**config.mk**
```make
export PLATFORM = ihp-sg13g2
export DESIGN_NAME = idex_pipe_stage
export DESIGN_NICKNAME = d
export VERILOG_FILES = /design/src/rtl/idex_pipe_stage.sv
export SDC_FILE = /design/constraint.sdc
export NUM_CORES = 1
export LEC_CHECK = 0
export ABC_AREA = 1
export ABC_CLOCK_PERIOD_IN_PS = 5000
export BUFFER_PORTS_ARGS = -buffer_cell sg13g2_buf_2
export CAP_MARGIN = 10
export CORE_ASPECT_RATIO = 1.1
export CORE_UTILIZATION = 44
export CTS_CLUSTER_DIAMETER = 100
export CTS_CLUSTER_SIZE = 6
export DETAILED_ROUTE_END_ITERATION = 8
export GPL_ROUTABILITY_DRIVEN = 0
export GPL_TIMING_DRIVEN = 0
export PLACE_DENSITY = 0.78
export SYNTH_ARGS = -nofsm -noshare
export SYNTH_HDL_FRONTEND = slang
export SYNTH_SLANG_ARGS = --single-unit
export TNS_END_PERCENT = 100
```
**constraint.sdc**
```tcl
create_clock -name clk -period 5 [get_ports clk]
set_clock_uncertainty 0.15 [all_clocks]
set_input_delay 1 -clock clk [delete_from_list [all_inputs] [get_ports clk]]
set_output_delay 1 -clock clk [all_outputs]
set_load 0.1 [all_outputs]
```
**src/rtl/idex_pipe_stage.sv**
```systemverilog
// D->E pipeline register with one-shot start/kill control for iterative units.
// Define IDEX_PERF_CNT_EN to add stall/flush performance counters.
module idex_pipe_stage #(
  parameter int          PAYLOAD_W = 160,
  parameter int          NUM_UNITS = 2,
  parameter logic [31:0] NOP_INST  = 32'h00000013
) (
  input  logic                 clk,
  input  logic                 rst,
  input  logic                 stall_i,
  input  logic                 flush_i,
  input  logic                 valid_d_i,
  input  logic [31:0]          inst_d_i,
  input  logic [PAYLOAD_W-1:0] payload_d_i,
  input  logic [NUM_UNITS-1:0] unit_req_d_i,
  input  logic [NUM_UNITS-1:0] unit_done_i,
  output logic                 valid_e_o,
  output logic [31:0]          inst_e_o,
  output logic [PAYLOAD_W-1:0] payload_e_o,
  output logic [NUM_UNITS-1:0] start_e_o,
  output logic [NUM_UNITS-1:0] kill_e_o,
  output logic [NUM_UNITS-1:0] unit_busy_o,
`ifdef IDEX_PERF_CNT_EN
  output logic [31:0]          perf_stall_cnt_o,
  output logic [31:0]          perf_flush_cnt_o,
`endif
  output logic                 stall_req_o
);

  logic                 valid_q;
  logic [31:0]          inst_q;
  logic [PAYLOAD_W-1:0] payload_q;
  logic [NUM_UNITS-1:0] req_q;
  logic                 fresh_q;
  logic [NUM_UNITS-1:0] kill_q;
  logic [NUM_UNITS-1:0] busy_q;
  logic [NUM_UNITS-1:0] req_d;
  logic [NUM_UNITS-1:0] busy_live;

  assign req_d     = unit_req_d_i & {NUM_UNITS{valid_d_i}};
  assign busy_live = busy_q & ~unit_done_i;

  always_ff @(posedge clk or posedge rst) begin
    if (rst) begin
      valid_q   <= 1'b0;
      inst_q    <= NOP_INST;
      payload_q <= '0;
      req_q     <= '0;
      fresh_q   <= 1'b0;
      kill_q    <= '0;
      busy_q    <= '0;
    end else if (flush_i) begin
      valid_q   <= 1'b0;
      inst_q    <= NOP_INST;
      payload_q <= '0;
      req_q     <= '0;
      fresh_q   <= 1'b0;
      kill_q    <= busy_q;
      busy_q    <= '0;
    end else if (stall_i) begin
      fresh_q   <= 1'b0;
      kill_q    <= '0;
      busy_q    <= busy_live;
    end else begin
      valid_q   <= valid_d_i;
      inst_q    <= inst_d_i;
      payload_q <= payload_d_i;
      req_q     <= req_d;
      fresh_q   <= 1'b1;
      kill_q    <= '0;
      busy_q    <= busy_live | req_d;
    end
  end

  // req_q persists while held; fresh_q limits start to the first E cycle
  assign start_e_o   = req_q & {NUM_UNITS{fresh_q}};
  assign valid_e_o   = valid_q;
  assign inst_e_o    = inst_q;
  assign payload_e_o = payload_q;
  assign kill_e_o    = kill_q;
  assign unit_busy_o = busy_q;
  assign stall_req_o = |busy_live;

`ifdef IDEX_PERF_CNT_EN
  logic [31:0] stall_cnt_q;
  logic [31:0] flush_cnt_q;

  always_ff @(posedge clk or posedge rst) begin
    if (rst) begin
      stall_cnt_q <= '0;
      flush_cnt_q <= '0;
    end else begin
      if (stall_req_o) stall_cnt_q <= stall_cnt_q + 32'd1;
      if (flush_i)     flush_cnt_q <= flush_cnt_q + 32'd1;
    end
  end

  assign perf_stall_cnt_o = stall_cnt_q;
  assign perf_flush_cnt_o = flush_cnt_q;
`endif

endmodule

```
Yosys cells after proc, flatten, opt, wreduce, memory -nomap -nowiden
Cells that the tools add are included.

operators by class
  equal/unequal tests = 1
  multiplexer cells = 13
  bitwise operators = 5
  reductions and logical operators = 1

operators by type and width
  kind                  number
  $mux W160             2
  $mux W32              2
  $mux W2               5
  $and A2 B2 Y2         3
  $mux W1               4
  $ne A2 B1 Y1 const B  1
  $not A2 Y2            1
  $or A2 B2 Y2          1
  $reduce_or A2 Y1      1

word-level totals
  bits in registers = 200
  bits of input ports = 201
  logic and storage cells = 27

Depth between registers and ports, before layout
Gate-level depths: netlist of the first run.

  depth in word-level cells = 5
  gate-level depth with buffers = 7

Least setup slack after synthesis of the first run
Ideal clock, no wire load.

  path type = input to output
  start = in unit_done_i[1]
  end = out stall_req_o
  arrival = 1.742 ns
  required time = 3.850 ns
  path slack = 2.108 ns
  cell stages on the path = 1
  buffers on the path = 0
  cell sequence = o21ai_1

between the ends
  cells in the longest elaborated chain, start to end = 3

RTL lines
  element           RTL line  source
  start, declared   16        input logic [NUM_UNITS-1:0] unit_done_i,
  $not A2 Y2        41        assign busy_live = busy_q & ~unit_done_i;
  $and A2 B2 Y2     41
  $reduce_or A2 Y1  82        assign stall_req_o = |busy_live;
  end, declared     27        output logic stall_req_o

No other way between the ends.

Worst setup path after layout of the first run
  start = in unit_done_i[0]
  end = out stall_req_o

The elaborated chain is that of the path after synthesis.

==> results of run 1 <==
-- per-stage QoR --
step	hold slack, ps	utilization [%]	power (uW)
final	145	61.4	4360
after detailed placement	138	57.0	2930
after CTS	148	61.4	4370
after floorplan	126	-	2750
after global routing	157	61.4	4460
after global placement	135	55.1	2930
-- synth_stat cells (all sizes together) --
library cell,n
buf,65
dfrbpq,200
inv,14
nand2,396
nand2b,3
nand3,197
nor2,1
o21ai,1
-- how the worst max path moves through the flow --
stage,slack [ps],end,depth (start not counted)
finish,2410,stall_req_o,5
global route,2380,stall_req_o,5
CTS,2420,stall_req_o,5
detailed placement,2230,payload_e_o[151],9
global placement,-1170,payload_e_o[156],2
floorplan,250,fresh_q,1
-- registers in the layout, summed over array words and instances (netlist names) --
name	cells
inst_e_o	32
unit_busy_o	2
kill_e_o	2
fresh_q	1
payload_e_o	160
valid_e_o	1
req_q	2
-- layer usage --
metal | GRT usage [%] | vias up | wire length (um)
Metal2 | 27.7 | 3702 | 22800
Metal5 | 0 | - | 0
Metal4 | 0 | 0 | 1080
Metal3 | 18.0 | 130 | 20300
Metal1 | - | 4083 | -
-- critical path, cell delays in order --
cell,delay [ps]
sg13g2_buf_2,60
sg13g2_inv_1,50
sg13g2_nand2_1,60
sg13g2_o21ai_1,40
sg13g2_buf_2,230
-- cell type report --
cell class / count / area (um2)
sequential: 200 / 9800
clock inverter: 8 / 43.5
fill: 1862 / 13800
buffer: 65 / 1120
clock buffer: 49 / 1500
timing repair buffer: 496 / 4320
multi-input combinational: 598 / 5070
inverter: 14 / 81.6
-- power groups by stage --
stage | Clock [uW] | Sequential [uW] | Combinational (uW)
after floorplan | 0 | 2620 | 130
after global placement | 0 | 2340 | 586
after detailed placement | 0 | 2310 | 614
after CTS | 1460 | 2290 | 615
after global routing | 1520 | 2300 | 641
final | 1450 | 2290 | 613
-- cell families after synthesis --
kind of cell | after synthesis | synth area share [%]
simple gates | 597 | 31.5
flops | 200 | 61.0
buf+inv | 79 | 7.48
compound gates | 1 | 0.0564
==> results summary, run 1 <==
The first routing iteration left 466 violations. The number of max-fanout violations in the final report came to 1. The worst-case IR drop observed on VDD is 0.00485 V. The internal power is 3380 uW. The maximum net fanout on the critical path is 2. The floorplan core area came out at 35800 um2. Once routing completed, OpenROAD measured the worst setup slack at 2410 ps.

The critical path data required time came out at 3850 ps. The worst setup path is captured at a primary output. The worst hold path terminates at payload_e_o[79]. The worst path arrival time is 1440 ps. For this run the aggregate overflow at the end of global routing stands at 0. The HPWL after detailed placement is 36000 um.

Leaving out fill and tap cells, the most frequent cell in the layout is sg13g2_buf_2. Once layout is done, the placed cells without fillers occupy 21900 um2. The post-layout instance count excluding filler cells came out at 1430. The detailed-routing iteration count for the pre-antenna-repair pass came out at 5.

Setup repair after global routing left no endpoint under its margin. The via total after detailed routing came out at 7915. The number of clock buffers inserted by TritonCTS came out at 49. The area growth from synthesis to final layout came out at 36.5%. The post-route clock period utilization is 51.8%. The number of hold violations in the final report is 0. Timing analysis after detailed placement gives a worst setup slack of 2230 ps. The part of the Yosys area used for sequential elements came out at 61.0%. The relative contribution of combinational cells to total power is 14.1%. The deepest clock path buffer count came out at 3.

The count of port buffers added during placement came out at 399. The share of the synthesized area in the top cell type came out at 61.0%. The starting density of the core is 44.9%. Counting every sink on the clock net gives 200.

The well tap count is 0. The worst register-to-register path ends at unit_busy_o[1]. The die is 235 um tall.

The worst hold path was traced through 2 stages. The aggregate routed wire length is 44200 um. The category of the critical setup timing path is input pin to primary output.

The initial antenna violation count is 0. The critical path starts at unit_done_i[0]. The vias per cell came out at 5.53. The tightest slew margin relative to the limit is 74.0%. The clock edge transition at the registers on the reported setup and hold paths came out at 30 ps.

The insertion delay to the later sink of the worst-skew pair is 370 ps. The power density over cell area is 199 nW/um2. The summed negative setup slack over all endpoints came out at 0 ps. The cell area after synthesis is 16100 um2.

The number of H-tree levels came out at 5. The number of global-route vias before repair is 8368. The global routing usage summed across all routing layers is 11.2%. The number of nets in the synthesized netlist is 1078. The total placed instance area came out at 20400 um2. The net switching share of the total power is 22.5%. STA classifies the critical path startpoint as an input pin.

Entering global routing, the biggest net connects 17 pins. After clock tree synthesis, the flow added hold-fix buffers numbering 0. The number of warnings reported in the yosys synthesis log is 1. The final count of pins violating max slew is 0. A synthesized cell averages 18.3 um2. The final routed DRC violation total came out at 0. Once the clock tree was built, the resizer swapped 0 gates to a different size.

After synthesis, the netlist uses 14 different library cells. At the pin with the least slew margin, the transition time is 652 ps. In this run, synthesis produced a sequential element count of 200. In the post-synthesis netlist, the biggest area contributors are sg13g2_dfrbpq_1 (61%), sg13g2_nand2_1 (13%), sg13g2_nand3_1 (11%). The class of the tightest hold or removal check is flip-flop to flip-flop. In this run the horizontal extent of the chip is 217 um. The top cell types in the final layout, fill and taps aside, are sg13g2_buf_2 (432), sg13g2_nand2_1 (296), sg13g2_dfrbpq_1 (200). The tool flagged a number of max-cap violations equal to 0. The launch instance of the worst register-to-register path is unit_busy_o[1]. The total instance count after detailed placement is 1373. Once detail routing completed, the nets flagged for antenna violations numbered 0.

The area enclosed by the die boundary is 51100 um2. Of the total power, the clock network draws 33.3%. The sequential fraction of design power came out at 52.6%. The final routed wire length divided by cell count came out at 30.9 um.

The biggest area contributor in the post-synthesis netlist is sg13g2_dfrbpq_1. The start point of the worst min-delay path is payload_e_o[79]. The antenna diode count came out at 0. Pin placement for this block handled 401 I/O pins.

The worst path needs 2590 ps of the cycle, external delays included. The depth of the most critical reg-to-reg path is 2. The share of post-route cells with drive strength above 1 came out at 42.3%. The switching power summed over all nets came out at 982 uW.

The final layout contains 1625 nets. The checks that failed: max-fanout violations. The flow ran to the end, but the final reports show violations. The maximum operating frequency is 386 MHz. The number of rows in the core area is 52. The global-route wire length before repair came out at 64100 um. The setup violation total in the final timing report is 0.

The synthesized instance count came out at 877. The setup check on the worst reg-to-reg path leaves a slack of 4350 ps. Once the clock tree was built, the setup fixing pass inserted 0 buffers.

The clock root buffer is sg13g2_buf_8. The clock tree from TritonCTS is built. The leakage power came out at 1.03 uW.
Power figures use the tool's default switching activity.
==> run 2, diff against run 1 <==
--- a/config.mk
+++ b/config.mk
@@ -5,8 +5,8 @@
 export SDC_FILE = /design/constraint.sdc
 export NUM_CORES = 1
 export LEC_CHECK = 0
-export ABC_AREA = 1
-export ABC_CLOCK_PERIOD_IN_PS = 5000
+export ABC_AREA = 0
+export ABC_CLOCK_PERIOD_IN_PS = 2300
 export BUFFER_PORTS_ARGS = -buffer_cell sg13g2_buf_2
 export CAP_MARGIN = 10
 export CORE_ASPECT_RATIO = 1.1
@@ -16,7 +16,7 @@
 export DETAILED_ROUTE_END_ITERATION = 8
 export GPL_ROUTABILITY_DRIVEN = 0
 export GPL_TIMING_DRIVEN = 0
-export PLACE_DENSITY = 0.78
+export PLACE_DENSITY = 0.79
 export SYNTH_ARGS = -nofsm -noshare
 export SYNTH_HDL_FRONTEND = slang
 export SYNTH_SLANG_ARGS = --single-unit
==> constraint.sdc (replaced) <==
create_clock -name clk -period 2.3 [get_ports clk]
set_clock_uncertainty 0.15 [all_clocks]
set_input_delay 0.46 -clock clk [delete_from_list [all_inputs] [get_ports clk]]
set_output_delay 0.46 -clock clk [all_outputs]
set_load 0.1 [all_outputs]
==> results summary, run 2 <==
sg13g2_dfrbpq_1 takes more of the synthesized area than any other cell. After synthesis, the cell types taking the most area are sg13g2_dfrbpq_1 (62%), sg13g2_a21oi_1 (11%), sg13g2_nand2b_1 (11%). The depth of the worst hold-timing path is 3 (+1).

The net switching share of the total power came out at 22.0% (-0.52 points). The deepest clock path buffer count came out at 3 (unchanged). The width of the chip is 216 um (-0.67%).

The final routed DRC violation total was 0 (unchanged). The number of global-route vias before repair is 8432 (+0.76%). The via total after detailed routing came out at 7932 (+0.21%). The flip-flop count of the largest register after layout came out at 160 (unchanged). The depth of the most critical reg-to-reg path was 2 (unchanged).

The endpoint identified for the worst register-to-register timing path is payload_e_o[47]. The post-route clock period utilization came out at 70.9%. The startpoint identified for the worst register-to-register timing path is payload_e_o[47].

The register-to-register setup slack is 1670 ps (-2680 ps). The critical path data required time was 2340 ps (-1510 ps). The vias per cell came out at 5.58 (+0.85%). The initial antenna violation count is 0 (unchanged).

The count of port buffers added during placement is 398 (-0.25%). The number of rows in the core area is 52 (unchanged). Derived from the worst setup path, the maximum achievable clock frequency is 613 MHz.

The number of max-fanout violations in the final report is 1 (unchanged). The leakage power is 1.02 uW (-1.0%). The number of buffers inserted by hold repair at cts came out at 0 (unchanged). TritonCTS built the clock tree.

The switching power summed over all nets is 2070 uW (+110%). The most frequent standard cell in the layout excluding fill and tap cells is sg13g2_buf_2. The slew at the pin with the worst max-slew slack is 318 ps (-334 ps). The most critical setup path has its startpoint at rst. Relative to the synthesized area, the layout overhead comes to 37.2%. The hold slack is 110 ps (-35.2 ps). The global route total overflow is 0 (unchanged).

The max-capacitance violation count is 0 (unchanged). The final routed wire length divided by cell count came out at 30.7 um (-0.59%). The HPWL after detailed placement is 35900 um (-0.29%). The worst setup path is captured at an async pin.

The die outline height was 234 um (-0.68%). The post-cts repair resize count came out at 0 (unchanged). Yosys instantiated no cell more often than sg13g2_dfrbpq_1.

In the synthesized netlist, the cells that appear most often are sg13g2_dfrbpq_1 (200), sg13g2_a21oi_1 (197), sg13g2_nand2_1 (196). The number of DRC markers after the initial detailed-route iteration is 398 (-15%). The sequential fraction of design power is 52.7% (about the same).

In this run the clock root is driven by a sg13g2_buf_8. The share of the synthesized area in the top cell type came out at 61.9% (+0.99 points). The checks that failed: max-fanout violations. The share of post-route cells with drive strength above 1 came out at 35.6% (-6.7 points). The post-layout instance count excluding filler cells came to 1421 (-0.63%). The setup violation total in the final timing report is 0 (unchanged). The top cell types in the final layout, fill and taps aside, are sg13g2_buf_2 (410), sg13g2_dfrbpq_1 (200), sg13g2_a21oi_1 (197). The tightest slew margin relative to the limit came out at 87.3% (+13 points). Counting stages on the worst path, the most repeated cell is sg13g2_buf_1.

The maximum resistive drop on vdd came out at 0.0110 V (+130%). The number of warnings reported in the yosys synthesis log is 1 (unchanged). The number of buffers inserted by post-CTS setup repair came out at 0 (unchanged). The share of the core filled with cells came out at 61.2% (-0.18 points). The worst setup path is launched from an input pin. The run finished, with violations left. The number of unique standard cell types used by synthesis is 14 (unchanged). For hold timing, the worst endpoint is inst_e_o[14]. The floorplan core area came out at 35500 um2 (-0.79%).

The slowest stage of the critical path belongs to the cell sg13g2_buf_1. The total Metal4 wirelength after detailed routing came out at 687 um (-36%). The number of H-tree levels came out at 5 (unchanged). The worst path arrival time came to 1670 ps (+230 ps). The critical path goes through buf_2 -> inv_4 -> buf_1 -> buf_1 -> buf_1 -> buf_1 -> buf_1. The part of the Yosys area used for sequential elements is 61.9% (+0.99 points). The cell area after synthesis is 15800 um2 (-1.6%). The relative contribution of combinational cells to total power is 13.7% (-0.4 points). The start point of the worst min-delay path is inst_d_i[14]. The number of hold violations in the final report came to 0 (unchanged). The total routed wire length on the Metal2 layer was 22200 um (-2.8%). The part of the power in the clock network came to 33.6% (+0.3 points). The number of sinks on the clock net came to 200 (unchanged). For the finished layout, the period the worst path requires is 1630 ps. The well tap count is 0 (unchanged). The number of nets with antenna violations after detailed routing came out at 0 (unchanged). The total of flip-flops plus latches after synthesis is 200 (unchanged). The mean cell area of the mapped netlist came out at 18.3 um2 (-0.34%). The insertion delay to the later sink of the worst-skew pair is 370 ps (about the same). The synthesized instance count came out at 866 (-1.3%).

In the synthesized netlist the dominant register cell turns out to be sg13g2_dfrbpq_1. The largest net degree at the start of global routing is 17 (unchanged). The starting density of the core is 44.6% (-0.36 points).

The worst setup path is of the input pin to async pin kind. The number of clock buffers inserted by TritonCTS came out at 49 (unchanged). The global-route wire length before repair is 63700 um (-0.68%). The antenna diode count is 0 (unchanged).

The number of I/O pins is 401 (unchanged). The aggregate routed wire length came out at 43700 um (-1.2%). The maximum net fanout on the critical path is 8 (+6). The power density over cell area came out at 434 nW/um2 (+120%). The final net count was 1616 (-0.55%).

The total instance count after detailed placement came out at 1364 (-0.66%). The internal power is 7340 uW (+120%). The area enclosed by the die boundary is 50500 um2 (-1.3%). Setup repair after global routing left no endpoint under its margin. The global routing usage summed across all routing layers is 11.2% (+0.031 points).

The summed negative setup slack over all endpoints is 0 ps (unchanged). The number of filler cells placed in the layout came out at 1833 (-1.6%). The worst hold path belongs to the class input pin to flip-flop. The final count of pins violating max slew came out at 0 (unchanged). The detailed-routing iteration count for the pre-antenna-repair pass came out at 4 (-1).

The delay of the slowest cell on the worst path came to 270 ps (+40 ps). The net count after synthesis came out at 1067 (-1.0%). The amount of wire on Metal3 after detailed routing is 20800 um (+2.5%). The clock edge transition at the registers on the reported setup and hold paths is 30 ps (about the same).
-- run 2: cell types whose count changed after synthesis, sizes merged, moves of 3 or more --
cell,delta
or2,+3
nand2,-200
nand2b,+189
and2,+4
nand3,-197
a21oi,+197
inv,-10
-- run 2: per-layer routing --
metal | GRT usage, % | share of wire, % | up-vias
Metal5 | 0 | 0 | -
Metal4 | 0.0858 | 1.6 | 0
Metal3 | 18.9 | 48 | 126
Metal2 | 26.4 | 51 | 3736
Metal1 | - | - | 4070
-- run 2: cell type report --
class	count	area, um2	area share, %
Sequential cell	200	9800	45.1
Multi-Input combinational cell	595	5050	23.3
Timing Repair Buffer	498	4340	20.0
Clock buffer	49	1500	6.93
Buffer	67	949	4.37
Clock inverter	8	43.5	0.201
Inverter	4	27.2	0.125
-- run 2: worst max path at each step --
stage	endpoint	slack, ps	cells after the start
6_report	payload_e_o[3]	670	7
3_3_place_gp	payload_e_o[79]	90	2
2_1_floorplan	fresh_q	600	1
4_1_cts	payload_e_o[3]	680	7
5_1_grt	payload_e_o[3]	560	7
3_5_place_dp	payload_e_o[25]	310	7
-- run 2: worst max-delay path, delay by kind of cell --
family | cells | cell delay, ps
buffers and inverters | 7 | 1210
-- run 2: through the flow --
stage	total power [uW]	setup WS, ps	area, um2
finish	9420	668	21700
detailed placement	6290	310	20200
floorplan	5890	605	15800
global route	9660	565	21700
global placement	6240	92.2	19400
CTS	9440	680	21700
-- run 2: power by group through the flow --
stage / logic [uW] / clock network (uW) / registers [uW]
floorplan: 307 / 0 / 5590
global placement: 1230 / 0 / 5010
detailed placement: 1280 / 0 / 5000
CTS: 1290 / 3190 / 4960
global route: 1350 / 3340 / 4970
finish: 1290 / 3170 / 4970
-- run 2: cells by family after synthesis --
kind of cell | Yosys count | share of synthesized area, %
compound gates | 197 | 11.3
simple gates | 398 | 20.6
buf+inv | 71 | 6.14
flops | 200 | 61.9
